[config.mk]
export PLATFORM = asap7
export DESIGN_NAME = capture_read_sequencer
export DESIGN_NICKNAME = d
export VERILOG_FILES = /design/src/rtl/capture_read_sequencer.sv
export SDC_FILE = /design/constraint.sdc
export NUM_CORES = 1
export LEC_CHECK = 0
export BUFFER_PORTS_ARGS = -buffer_cell BUFx2_ASAP7_75t_R
export CAP_MARGIN = 20
export CORE_MARGIN = 2
export CORE_UTILIZATION = 45
export CORNER = BC
export DETAILED_ROUTE_END_ITERATION = 12
export PLACE_DENSITY = 0.67
export SLEW_MARGIN = 30
export SYNTH_ARGS = -nofsm -noshare
export SYNTH_HDL_FRONTEND = slang
export SYNTH_SLANG_ARGS = --single-unit
[constraint.sdc]
# times in ps, capacitances in fF
create_clock -name iCLK -period 355 [get_ports iCLK]
set_clock_uncertainty 10 [all_clocks]
set_input_delay 35.5 -clock iCLK [delete_from_list [all_inputs] [get_ports iCLK]]
set_output_delay 35.5 -clock iCLK [all_outputs]
set_load 2 [all_outputs]
[src/rtl/capture_read_sequencer.sv]
// Sequences one still-frame capture, then serves the frame to the HPS
// pixel by pixel over a synchronized 4-phase req/ack handshake.
//
// Ports:
//   iCLK, iRST_N            clock, async active-low reset
//   iStart, iAbort          HPS control levels (synced here)
//   iFVAL                   CCD frame valid (synced here)
//   iHps_Req                HPS pixel request (synced here)
//   iRd_DATA                SDRAM read-FIFO data
//   oCam_Start              CCD capture enable
//   oSource_Sel             1 = sequencer owns the read port
//   oRd, oRd_Load           read strobe, FIFO load/flush
//   oData, oAck             pixel and acknowledge to HPS
//   oBusy, oDone            status
//   oPix_Cnt, oState        debug/progress
module capture_read_sequencer #(
  parameter int SETTLE_FRAMES = 2,
  parameter int PIXELS        = 76800,
  parameter int RD_LAT        = 2,
  parameter int LOAD_CYC      = 4,
  parameter int DATA_W        = 16
) (
  input  logic              iCLK,
  input  logic              iRST_N,
  input  logic              iStart,
  input  logic              iAbort,
  input  logic              iFVAL,
  input  logic              iHps_Req,
  input  logic [DATA_W-1:0] iRd_DATA,
  output logic              oCam_Start,
  output logic              oSource_Sel,
  output logic              oRd,
  output logic              oRd_Load,
  output logic [DATA_W-1:0] oData,
  output logic              oAck,
  output logic              oBusy,
  output logic              oDone,
  output logic [16:0]       oPix_Cnt,
  output logic [2:0]        oState
);

  typedef enum logic [2:0] {
    IDLE  = 3'd0,
    ARM   = 3'd1,
    STOP  = 3'd2,
    LOAD  = 3'd3,
    WAIT  = 3'd4,
    FETCH = 3'd5,
    ACK   = 3'd6,
    DONE  = 3'd7
  } state_t;

  localparam logic [3:0]  SETTLE_L = 4'(SETTLE_FRAMES);
  localparam logic [7:0]  LOAD_L   = 8'(LOAD_CYC - 1);
  localparam logic [7:0]  LAT_L    = 8'(RD_LAT - 1);
  localparam logic [16:0] PIX_L    = 17'(PIXELS);

  state_t      state;
  logic [3:0]  frame_cnt;
  logic [7:0]  load_cnt;
  logic [7:0]  lat_cnt;
  logic [16:0] pix_next;

  logic start_m, start_s, start_q;
  logic fval_m, fval_s, fval_q;
  logic req_m, req_s;
  logic abort_m, abort_s;
  logic start_rise, fval_fall;

  always_ff @(posedge iCLK or negedge iRST_N) begin
    if (!iRST_N) begin
      start_m <= 1'b0;
      start_s <= 1'b0;
      start_q <= 1'b0;
      fval_m  <= 1'b0;
      fval_s  <= 1'b0;
      fval_q  <= 1'b0;
      req_m   <= 1'b0;
      req_s   <= 1'b0;
      abort_m <= 1'b0;
      abort_s <= 1'b0;
    end else begin
      start_m <= iStart;
      start_s <= start_m;
      start_q <= start_s;
      fval_m  <= iFVAL;
      fval_s  <= fval_m;
      fval_q  <= fval_s;
      req_m   <= iHps_Req;
      req_s   <= req_m;
      abort_m <= iAbort;
      abort_s <= abort_m;
    end
  end

  assign start_rise = start_s & ~start_q;
  assign fval_fall  = ~fval_s & fval_q;

  // Count sticks at PIXELS rather than wrapping.
  assign pix_next = (oPix_Cnt == PIX_L) ?
                    oPix_Cnt : oPix_Cnt + 17'd1;

  always_ff @(posedge iCLK or negedge iRST_N) begin
    if (!iRST_N) begin
      state      <= IDLE;
      frame_cnt  <= '0;
      load_cnt   <= '0;
      lat_cnt    <= '0;
      oCam_Start <= 1'b0;
      oRd        <= 1'b0;
      oRd_Load   <= 1'b0;
      oData      <= '0;
      oAck       <= 1'b0;
      oPix_Cnt   <= '0;
    end else if (abort_s) begin
      state      <= IDLE;
      oCam_Start <= 1'b0;
      oRd        <= 1'b0;
      oRd_Load   <= 1'b0;
      oAck       <= 1'b0;
    end else begin
      oRd <= 1'b0;
      unique case (state)
        IDLE: begin
          if (start_rise) begin
            state      <= ARM;
            frame_cnt  <= '0;
            oCam_Start <= 1'b1;
          end
        end
        ARM: begin
          if (fval_fall) begin
            frame_cnt <= frame_cnt + 4'd1;
            if (frame_cnt + 4'd1 == SETTLE_L) begin
              state      <= STOP;
              oCam_Start <= 1'b0;
            end
          end
        end
        STOP: begin
          if (!fval_s) begin
            state    <= LOAD;
            load_cnt <= '0;
            oRd_Load <= 1'b1;
          end
        end
        LOAD: begin
          if (load_cnt == LOAD_L) begin
            state    <= WAIT;
            oRd_Load <= 1'b0;
            oPix_Cnt <= '0;
          end else begin
            load_cnt <= load_cnt + 8'd1;
          end
        end
        WAIT: begin
          oAck <= 1'b0;
          if (req_s) begin
            state   <= FETCH;
            lat_cnt <= '0;
            oRd     <= 1'b1;
          end
        end
        FETCH: begin
          if (lat_cnt == LAT_L) begin
            state <= ACK;
            oData <= iRd_DATA;
            oAck  <= 1'b1;
          end else begin
            lat_cnt <= lat_cnt + 8'd1;
          end
        end
        ACK: begin
          if (!req_s) begin
            oAck     <= 1'b0;
            oPix_Cnt <= pix_next;
            state    <= (pix_next == PIX_L) ? DONE : WAIT;
          end
        end
        DONE: begin
          if (!start_s) state <= IDLE;
        end
        default: state <= IDLE;
      endcase
    end
  end

  assign oState      = state;
  assign oBusy       = (state != IDLE) && (state != DONE);
  assign oDone       = (state == DONE);
  assign oSource_Sel = (state == LOAD) || (state == WAIT) ||
                       (state == FETCH) || (state == ACK) ||
                       (state == DONE);

endmodule
### After elaboration in Yosys (flattened, before gate mapping)

Cells that the tools add are included.

* add/subtract/negate cells: 4
* multiplexer cells: 41
* bitwise gates (word level): 5
* equal/unequal tests: 30
* reductions and logical operators: 23

Operators by type and width (count)
* $mux 17: 3
* $eq 17x17->1 const B: 2
* $pmux 17 s2: 1
* $mux 8: 4
* $pmux 8 s2: 2
* $mux 3: 10
* $ne 3x3->1 const B: 9
* $pmux 3 s8: 1
* $reduce_and 4->1: 5
* $add 17x1->17 const B: 1
* $add 8x1->8 const B: 2
* $ne 2x2->1 const B: 8
* $mux 1: 13
* $eq 3x3->1 const B: 4
* $reduce_and 3->1: 3
* $reduce_and 9->1: 1
* $reduce_bool 3->1: 3
* $eq 8x1->1 const B: 1
* $eq 8x2->1 const B: 1
* $mux 4: 2
* $pmux 4 s2: 1
* $reduce_bool 2->1: 4
* $eq 3x2->1 const B: 2
* $add 4x1->4 const B: 1
* other kinds (12): 19

* register bits after elaboration: 70
* output and inout port bits: 43
* input bits: 22

### Longest topological paths before layout

Gate-level depths: netlist (run 1).

* depth after elaboration: 7
* depth in mapped cells: 9

### Worst setup path before layout (run 1)

Ideal clock, no wire load.

* kind: register to register
* from: register oPix_Cnt[0]
* to: register state[0] (netlist: oState[0])
* path slack: 97.4 ps
* stages on the path, launching flop included: 8
* arrival: 232.2 ps
* cells stage by stage: DFFASRHQNx1 > OR5x1 > BUFx6f > OR5x1 > OR3x1 > XNOR2x1 > OR4x1 > AOI221x1

* word-level cells in the longest chain between the ends: 7
* elaborated cells on any way between the ends: 8
* those cells by class: add/sub (1); eq/ne (2); mux (5)

Ends and longest elaborated chain
* start, declared: line 38 `output logic [16:0] oPix_Cnt,`
* start signal, assigned: line 176 `oPix_Cnt <= pix_next;`
* $add 17x1->17 or $eq 17x17->1 (tied branches): line 101, 100
* $mux 17 *: line 100 `assign pix_next = (oPix_Cnt == PIX_L) ?`
* $eq 17x17->1 *: line 177 `state <= (pix_next == PIX_L) ? DONE : WAIT;`
* $mux 2 *: line 177
* $mux 3 *: line 174 `if (!req_s) begin`
* $pmux 3 s8 *: line 123 `unique case (state)`
* $mux 3 *: line 115 `end else if (abort_s) begin`
* end signal, assigned: line 177
* end, declared: line 58 `state_t state;`

Mark *: on every way between the ends. The rest lies on a longest branch, timed or not. The select of a mux whose other input is x is not followed.
A chain may end at the register's enable or synchronous reset.

### Worst setup path in the final report (run 1)

* from: register oPix_Cnt[2]
* to: register state[1] (netlist: oState[1])

The elaborated chain is that of the path after synthesis.

==> results.py, run 1 <==
metrics = {
    "placed_design": {
        "numPortBuffers": 64,
        "hpwl_um": 860.3,
        "gp_congestion": 0.5452,
        "dpl.cell_count": 587,
    },
    "layout": {
        "final_nets": 584,
        "multiInputGateArea_um2": 24.32,
        "drive_gt1_frac": 0.3298,
        "final_common_cell": "BUFx2",
        "fillers": 673,
        "layout.cells.most_common_list": "BUFx2 (109), DFFASRHQNx1 (70), TIEHIx1 (70)",
        "register_area_um2": 26.54,
        "diodes": 0,
        "area_growth_pct": 24.90,
        "fin_cells": 647,
    },
    "timing": {
        "fin_crit_ps": 282.7,
        "setup_viol": 0,
        "tns_ps": 0,
        "slew_viol_final": 0,
        "slew_headroom": 0.6498,
        "max_slew.worst_pin.slew_ps": 112.1,
        "rsz0062_at_grt": "false",
        "final.period_utilization": 0.7963,
        "hold_viol_final": 0,
        "max_freq_mhz": 3538,
    },
    "power_and_ir_drop": {
        "p_leak_nw": 34.02,
        "power.density_mw_per_mm2": 13820,
        "vdd_ir_drop_max_v": 0.004940,
    },
    "drt": {
        "first_iter_violations": 88,
        "wl_per_cell_um": 1.833,
        "vias": 4206,
        "drt-total-wl_um": 1186,
        "post_drt_via_cell_ratio": 6.501,
        "firstDrtPassIters": 4,
        "antenna_left": 0,
        "drcViolationCount": 0,
    },
    "synthesis": {
        "yosysSeqAreaShare": 0.4751,
        "yosys-top-cells-area": "DFFASRHQNx1 (48%), AO21x1 (6.1%), INVx1 (4.8%)",
        "synth_top_area_cell": "DFFASRHQNx1",
        "synth_top_area_frac": 0.4751,
        "yosys_warnings": 1,
        "syn_inst": 391,
        "syn_area_per_cell_um2": 0.1429,
        "syn_area_um2": 55.86,
        "ys_types": 36,
        "ys_ff_latch": 70,
    },
    "floorplanning": {
        "fp.dieW_um": 15.14,
        "dieArea_um2": 229.3,
        "initial_core_util": 0.4672,
        "rows": 40,
        "core-area_um2": 119.6,
        "ios": 65,
        "die_height_um": 15.14,
    },
    "worst_hold_path": {
        "worstHoldPathType": "in2reg",
        "hold_path_startpoint": "iRd_DATA[3]",
        "hold_end": "oData[3]",
        "min_path_cells": 3,
    },
    "clocking": {
        "cts_buffer_depth": 2,
        "postCtsSetupBuffers": 0,
        "htreeDepth": 3,
        "clock_sinks": 70,
        "root_buffer": "BUFx4",
        "clk_pin_slew_worst_paths_ps": 17,
        "cts_buffers": 9,
        "post_cts_resized": 0,
        "cts_tree": "built",
        "clock_latency_ps": 47,
        "cts-hold-fix-buffers": 43,
    },
    "setup_path": {
        "worstPathMaxFanout": 8,
        "path_class": "reg2reg",
        "crit_path_start_kind": "register",
        "required_ps": 376,
        "r2r-start": "oPix_Cnt[2]",
        "rr_worst_depth": 6,
        "crit_arrival_ps": 304,
        "reg2reg_slack_ps": 72,
        "r2r_end": "oState[1]",
        "end_kind": "register",
    },
    "run_status": {
        "run_status": "finished clean",
    },
    "grt": {
        "grt_max_degree": 33,
        "first_global_vias": 3914,
        "grt_pass1_wl_um": 1926,
        "gr-total-overflow": 0,
        "grt_util_all_layers": 0.06384,
    },
    "flow_run": {
        "drv_cap": 0,
    },
}
[per-layer routing]
layer	GRT usage	vias up	wire, um
M7	0	-	0
M4	0.02300	50	96
M5	0.02264	0	46
M6	0	0	0
M3	0.1323	208	614
M1	-	1592	-
M2	0.1333	2356	429
[how the worst max path moves through the flow]
stage          slack (ps)     endpoint   startpoint  depth (start not counted)
2_1_floorplan          97    oState[0]  oPix_Cnt[0]                          7
3_3_place_gp           81    oState[1]  oPix_Cnt[2]                          6
3_5_place_dp           77    oState[1]  oPix_Cnt[2]                          6
4_1_cts                75    oState[1]  oPix_Cnt[2]                          6
5_1_grt                64  oPix_Cnt[2]    oState[2]                          8
6_report               72    oState[1]  oPix_Cnt[2]                          6
[cells by family (layout without fill, tap and decap cells)]
| group | after synthesis | in the layout | synth area share |
|---|---|---|---|
| buffers and inverters | 85 | 192 | 0.08875 |
| and+or+nand+nor | 123 | 123 | 0.2114 |
| DFF | 70 | 70 | 0.4751 |
| xor gates and xnor gates | 11 | 11 | 0.03211 |
| AOI/OAI and AO/OA | 101 | 101 | 0.1919 |
| other | 1 | 70 | 0.0007831 |
[flip-flops by register name, indices dropped and copies added, names as in the netlist, 3 cells and up]
| register | count |
|---|---|
| oPix_Cnt | 17 |
| lat_cnt | 8 |
| oData | 16 |
| oState | 3 |
| load_cnt | 8 |
| frame_cnt | 4 |
[per-stage QoR]
step / hold WS [ps] / instance area [um^2] / setup WS, ps / total power, mW / util
global route: 0.01908 / 69.77 / 63.66 / 1.004 / 0.5835
detailed placement: 21.29 / 64.66 / 76.75 / 0.7332 / 0.5409
floorplan: 8.597 / 58.87 / 97.41 / 0.6431 / -
global placement: 20.92 / 64.02 / 80.91 / 0.7257 / 0.5355
finish: 2.939 / 69.77 / 72.32 / 0.9640 / 0.5835
CTS: 0.2035 / 69.69 / 74.60 / 0.9706 / 0.5829
[layout make-up]
class                           count  area share
Clock buffer                       14     0.02508
Clock inverter                      2    0.002090
Inverter                           61     0.03824
Multi-Input combinational cell    235      0.3486
Sequential cell                    70      0.3804
Tap cell                           80     0.03344
Tie cell                           70     0.04389
Timing Repair Buffer              115      0.1283
[cell usage after synthesis, drive strengths merged]
library cell	number
DFFASRHQN	70
INV	61
AO21	39
BUF	24
NOR2	24
OA21	20
OAI21	20
NAND2	17
AND3	14
OR3	14
OR4	11
OR5	11
AND2	9
AOI21	9
OR2	8
AND4	6
AND5	6
XOR2	6
XNOR2	5
OA211	4
AO22	3
AO32	2
AOI221	2
NAND3	2
AO211	1
NOR3	1
OA22	1
TIEHI	1
[worst max-delay path: stages, from the launching register on]
cell and delay (ps):
DFFASRHQNx1 61, OR5x1 56, OR3x1 45, XNOR2x1 23
OR4x1 27, OR4x1 31, AOI221x1 13
[where the power goes]
part | switching, mW | internal [mW]
Sequential | 0.0653 | 0.289
Combinational | 0.200 | 0.182
Clock | 0.104 | 0.123
Total | 0.370 | 0.594
Note: power is estimated with default switching activity, not from simulation.
==> run 2: changes to the inputs <==
--- a/config.mk
+++ b/config.mk
@@ -5,13 +5,14 @@
 export SDC_FILE = /design/constraint.sdc
 export NUM_CORES = 1
 export LEC_CHECK = 0
+export ABC_AREA = 1
 export BUFFER_PORTS_ARGS = -buffer_cell BUFx2_ASAP7_75t_R
 export CAP_MARGIN = 20
 export CORE_MARGIN = 2
 export CORE_UTILIZATION = 45
 export CORNER = BC
 export DETAILED_ROUTE_END_ITERATION = 12
-export PLACE_DENSITY = 0.67
+export PLACE_DENSITY = 0.69
 export SLEW_MARGIN = 30
 export SYNTH_ARGS = -nofsm -noshare
 export SYNTH_HDL_FRONTEND = slang
==> constraint.sdc (replaced) <==
# times in ps, capacitances in fF
create_clock -name iCLK -period 230 [get_ports iCLK]
set_clock_uncertainty 10 [all_clocks]
set_input_delay 23 -clock iCLK [delete_from_list [all_inputs] [get_ports iCLK]]
set_output_delay 23 -clock iCLK [all_outputs]
set_load 2 [all_outputs]
==> run 2 against run 1 <==
Effect of this change:
- combinational power rose by 24%
- wire length is 4.0% higher
- clock power is 44% higher
- first-iteration DRC count down 16%
- flip-flop and latch count stayed put
- total power rose by 22%
- fmax up 28%
- critical endpoint unchanged
- critical path depth up 4
- largest power group unchanged
- non-clock buffer count is 50 higher
- sequential power increased by 6.8%
- core utilization up 3.8 points
==> results.py, run 2 <==
metrics = {
    "clocking": {
        "cts_buffers": 9,
        "root_buffer": "BUFx4",
        "cts_buffer_depth": 2,
        "clock_latency_ps": 49,
        "clock_sinks": 70,
        "clk_pin_slew_worst_paths_ps": 22,
        "htreeDepth": 3,
        "cts_tree": "built",
    },
    "drt": {
        "dr_wl_m4_um": 98,
        "firstDrtPassIters": 4,
        "post_drt_via_cell_ratio": 5.983,
        "wl_per_cell_um": 1.653,
        "vias": 4463,
        "m3_length_um": 640,
        "first_iter_violations": 74,
        "drcViolationCount": 0,
        "drt-total-wl_um": 1233,
        "antenna_left": 0,
        "wl_m2_um": 449,
    },
    "floorplanning": {
        "die_height_um": 15.46,
        "rows": 41,
        "ios": 65,
        "dieArea_um2": 239.0,
        "core-area_um2": 126.1,
        "initial_core_util": 0.4685,
        "fp.dieW_um": 15.46,
    },
    "power_and_ir_drop": {
        "p_leak_nw": 41.35,
        "power.density_mw_per_mm2": 15030,
        "vdd_ir_drop_max_v": 0.005409,
    },
    "setup_path": {
        "end_kind": "register",
        "crit_arrival_ps": 246,
        "max_stage_delay_ps": 53,
        "required_ps": 255,
        "path_common_cell": "NAND2x1",
        "worstPathMaxFanout": 3,
        "path_class": "reg2reg",
        "rr_worst_depth": 10,
        "r2r_end": "oState[1]",
        "crit_path_start_kind": "register",
        "crit_slowest_cell": "DFFASRHQNx1",
        "worstPathCellList": "NOR2x2 > BUFx3 > NAND3x1 > XOR2x2 > NAND2x1 > NOR3x1 > NAND2x1 > NOR2x1 > AOI21x1 > OAI21x1",
        "r2r-start": "oPix_Cnt[1]",
        "reg2reg_slack_ps": 9,
    },
    "layout": {
        "diodes": 0,
        "drive_gt1_frac": 0.3539,
        "final_common_cell": "BUFx2",
        "area_growth_pct": 32.74,
        "regMostFlops": "oPix_Cnt",
        "layout.cells.most_common_list": "BUFx2 (132), INVx1 (73), DFFASRHQNx1 (70), TIEHIx1 (70), NOR2x1 (59)",
        "final_nets": 681,
        "largest_reg_flops": 17,
        "top_regs": "oPix_Cnt (17), oData (16)",
    },
    "worst_hold_path": {
        "worstHoldPathType": "in2reg",
        "hold_end": "fval_m",
        "hold_path_startpoint": "iFVAL",
        "min_path_cells": 5,
    },
    "timing": {
        "tns_ps": 0,
        "slew_headroom": 0.7320,
        "max_slew.worst_pin.slew_ps": 85.76,
        "hold_viol_final": 0,
        "hold_slack_ps": 7.857,
        "slew_viol_final": 0,
        "rsz0062_at_grt": "false",
        "fin_crit_ps": 221.3,
        "max_freq_mhz": 4518,
        "final.period_utilization": 0.9623,
        "setup_viol": 0,
    },
    "grt": {
        "grt_util_all_layers": 0.06366,
        "first_global_vias": 4222,
        "grt_pass1_wl_um": 2009,
        "gr-total-overflow": 0,
        "grt_max_degree": 47,
    },
    "synthesis": {
        "synthArstFlopShare": 1.000,
        "ys_ff_latch": 70,
        "syn_inst": 427,
        "ys_types": 36,
        "yosys-top-cells-area": "DFFASRHQNx1 (45%), NOR2x1 (8.7%), AO21x1 (6.1%)",
        "synthTopCellsByCount": "INVx1 (73), DFFASRHQNx1 (70), NOR2x1 (59)",
        "synthMostInstantiatedCell": "INVx1",
        "syn_area_um2": 59.09,
        "ys_dominant_reg_cell": "DFFASRHQNx1",
        "synth_top_area_cell": "DFFASRHQNx1",
        "synth_top_area_frac": 0.4491,
        "yosys_warnings": 1,
        "yosysSeqAreaShare": 0.4491,
        "syn_area_per_cell_um2": 0.1384,
    },
    "flow_run": {
        "drv_cap": 0,
    },
    "run_status": {
        "run_status": "finished clean",
    },
    "placed_design": {
        "gp_congestion": 0.5537,
        "hpwl_um": 920.7,
        "numPortBuffers": 64,
    },
}
[run 2: timing repair]
item | CTS | global route
resized for setup | 0 | 0
setup buffers | 1 | 5
pin swaps | 0 | 3
endpoints found under the hold margin | 44 | 4
hold buffers | 67 | 1
setup endpoints to repair | 1 | 27
[run 2: worst max-delay path by stage]
| stage | slack (ps) | from | cells after the start | end |
|---|---|---|---|---|
| after global routing | 2 | oPix_Cnt[1] | 10 | oState[0] |
| after global placement | 8 | oState[1] | 9 | load_cnt[3] |
| final | 9 | oPix_Cnt[1] | 10 | oState[1] |
| after floorplan | 9 | oPix_Cnt[1] | 10 | oState[0] |
| after CTS | 1 | oState[1] | 5 | oBusy |
| after detailed placement | 5 | oState[1] | 9 | load_cnt[3] |
[run 2: kinds of logic after synthesis]
family,Yosys count,share of synthesized area
buffers and inverters,94,0.08833
other,1,0.0007402
flip-flops,70,0.4491
XOR/XNOR,9,0.02492
AO/OA/AOI/OAI,99,0.1796
AND/OR/NAND/NOR,154,0.2573
[run 2: layer usage]
metal,vias up,track usage,share of wire
M6,0,0,0
M5,0,0.02418,0.036
M1,1751,-,-
M7,-,0,0
M4,53,0.02244,0.079
M3,213,0.1345,0.52
M2,2446,0.1291,0.36
[run 2: final cells by class]
class / instances / area [um^2]
clock inverters: 7 / 1.589
repair buffers: 165 / 12.86
multi-input cells: 262 / 27.29
tie cells: 70 / 3.062
flip-flops and latches: 70 / 26.54
fillers: 685 / 47.69
clock buffers: 9 / 0.9185
inverters: 81 / 3.791
well taps: 82 / 2.391
[run 2: report_power, final]
| part | leakage (nW) | switching (mW) | internal [mW] |
|---|---|---|---|
| clock | 1.29 | 0.206 | 0.120 |
| combinational | 32.8 | 0.260 | 0.213 |
| sequential | 7.23 | 0.0318 | 0.347 |
| total | 41.4 | 0.499 | 0.681 |
[run 2: worst max-delay path: cells and delay by family, from the launching register on]
kind                   cells  cell delay [ps]
XOR/XNOR                   1               32
AO/OA/AOI/OAI              2               18
buffers and inverters      1               19
flip-flops                 1               53
AND/OR/NAND/NOR            6               72
[run 2: stage by stage]
step	utilization	power, mW	std cells	cell area, um^2	setup WS (ps)
floorplan	-	0.7203	496	62.11	8.919
global placement	0.5572	0.8182	656	70.28	8.216
detailed placement	0.5572	0.8220	656	70.28	4.990
CTS	0.6169	1.181	740	77.81	1.424
global route	0.6219	1.228	746	78.44	2.116
finish	0.6219	1.179	746	78.44	8.680
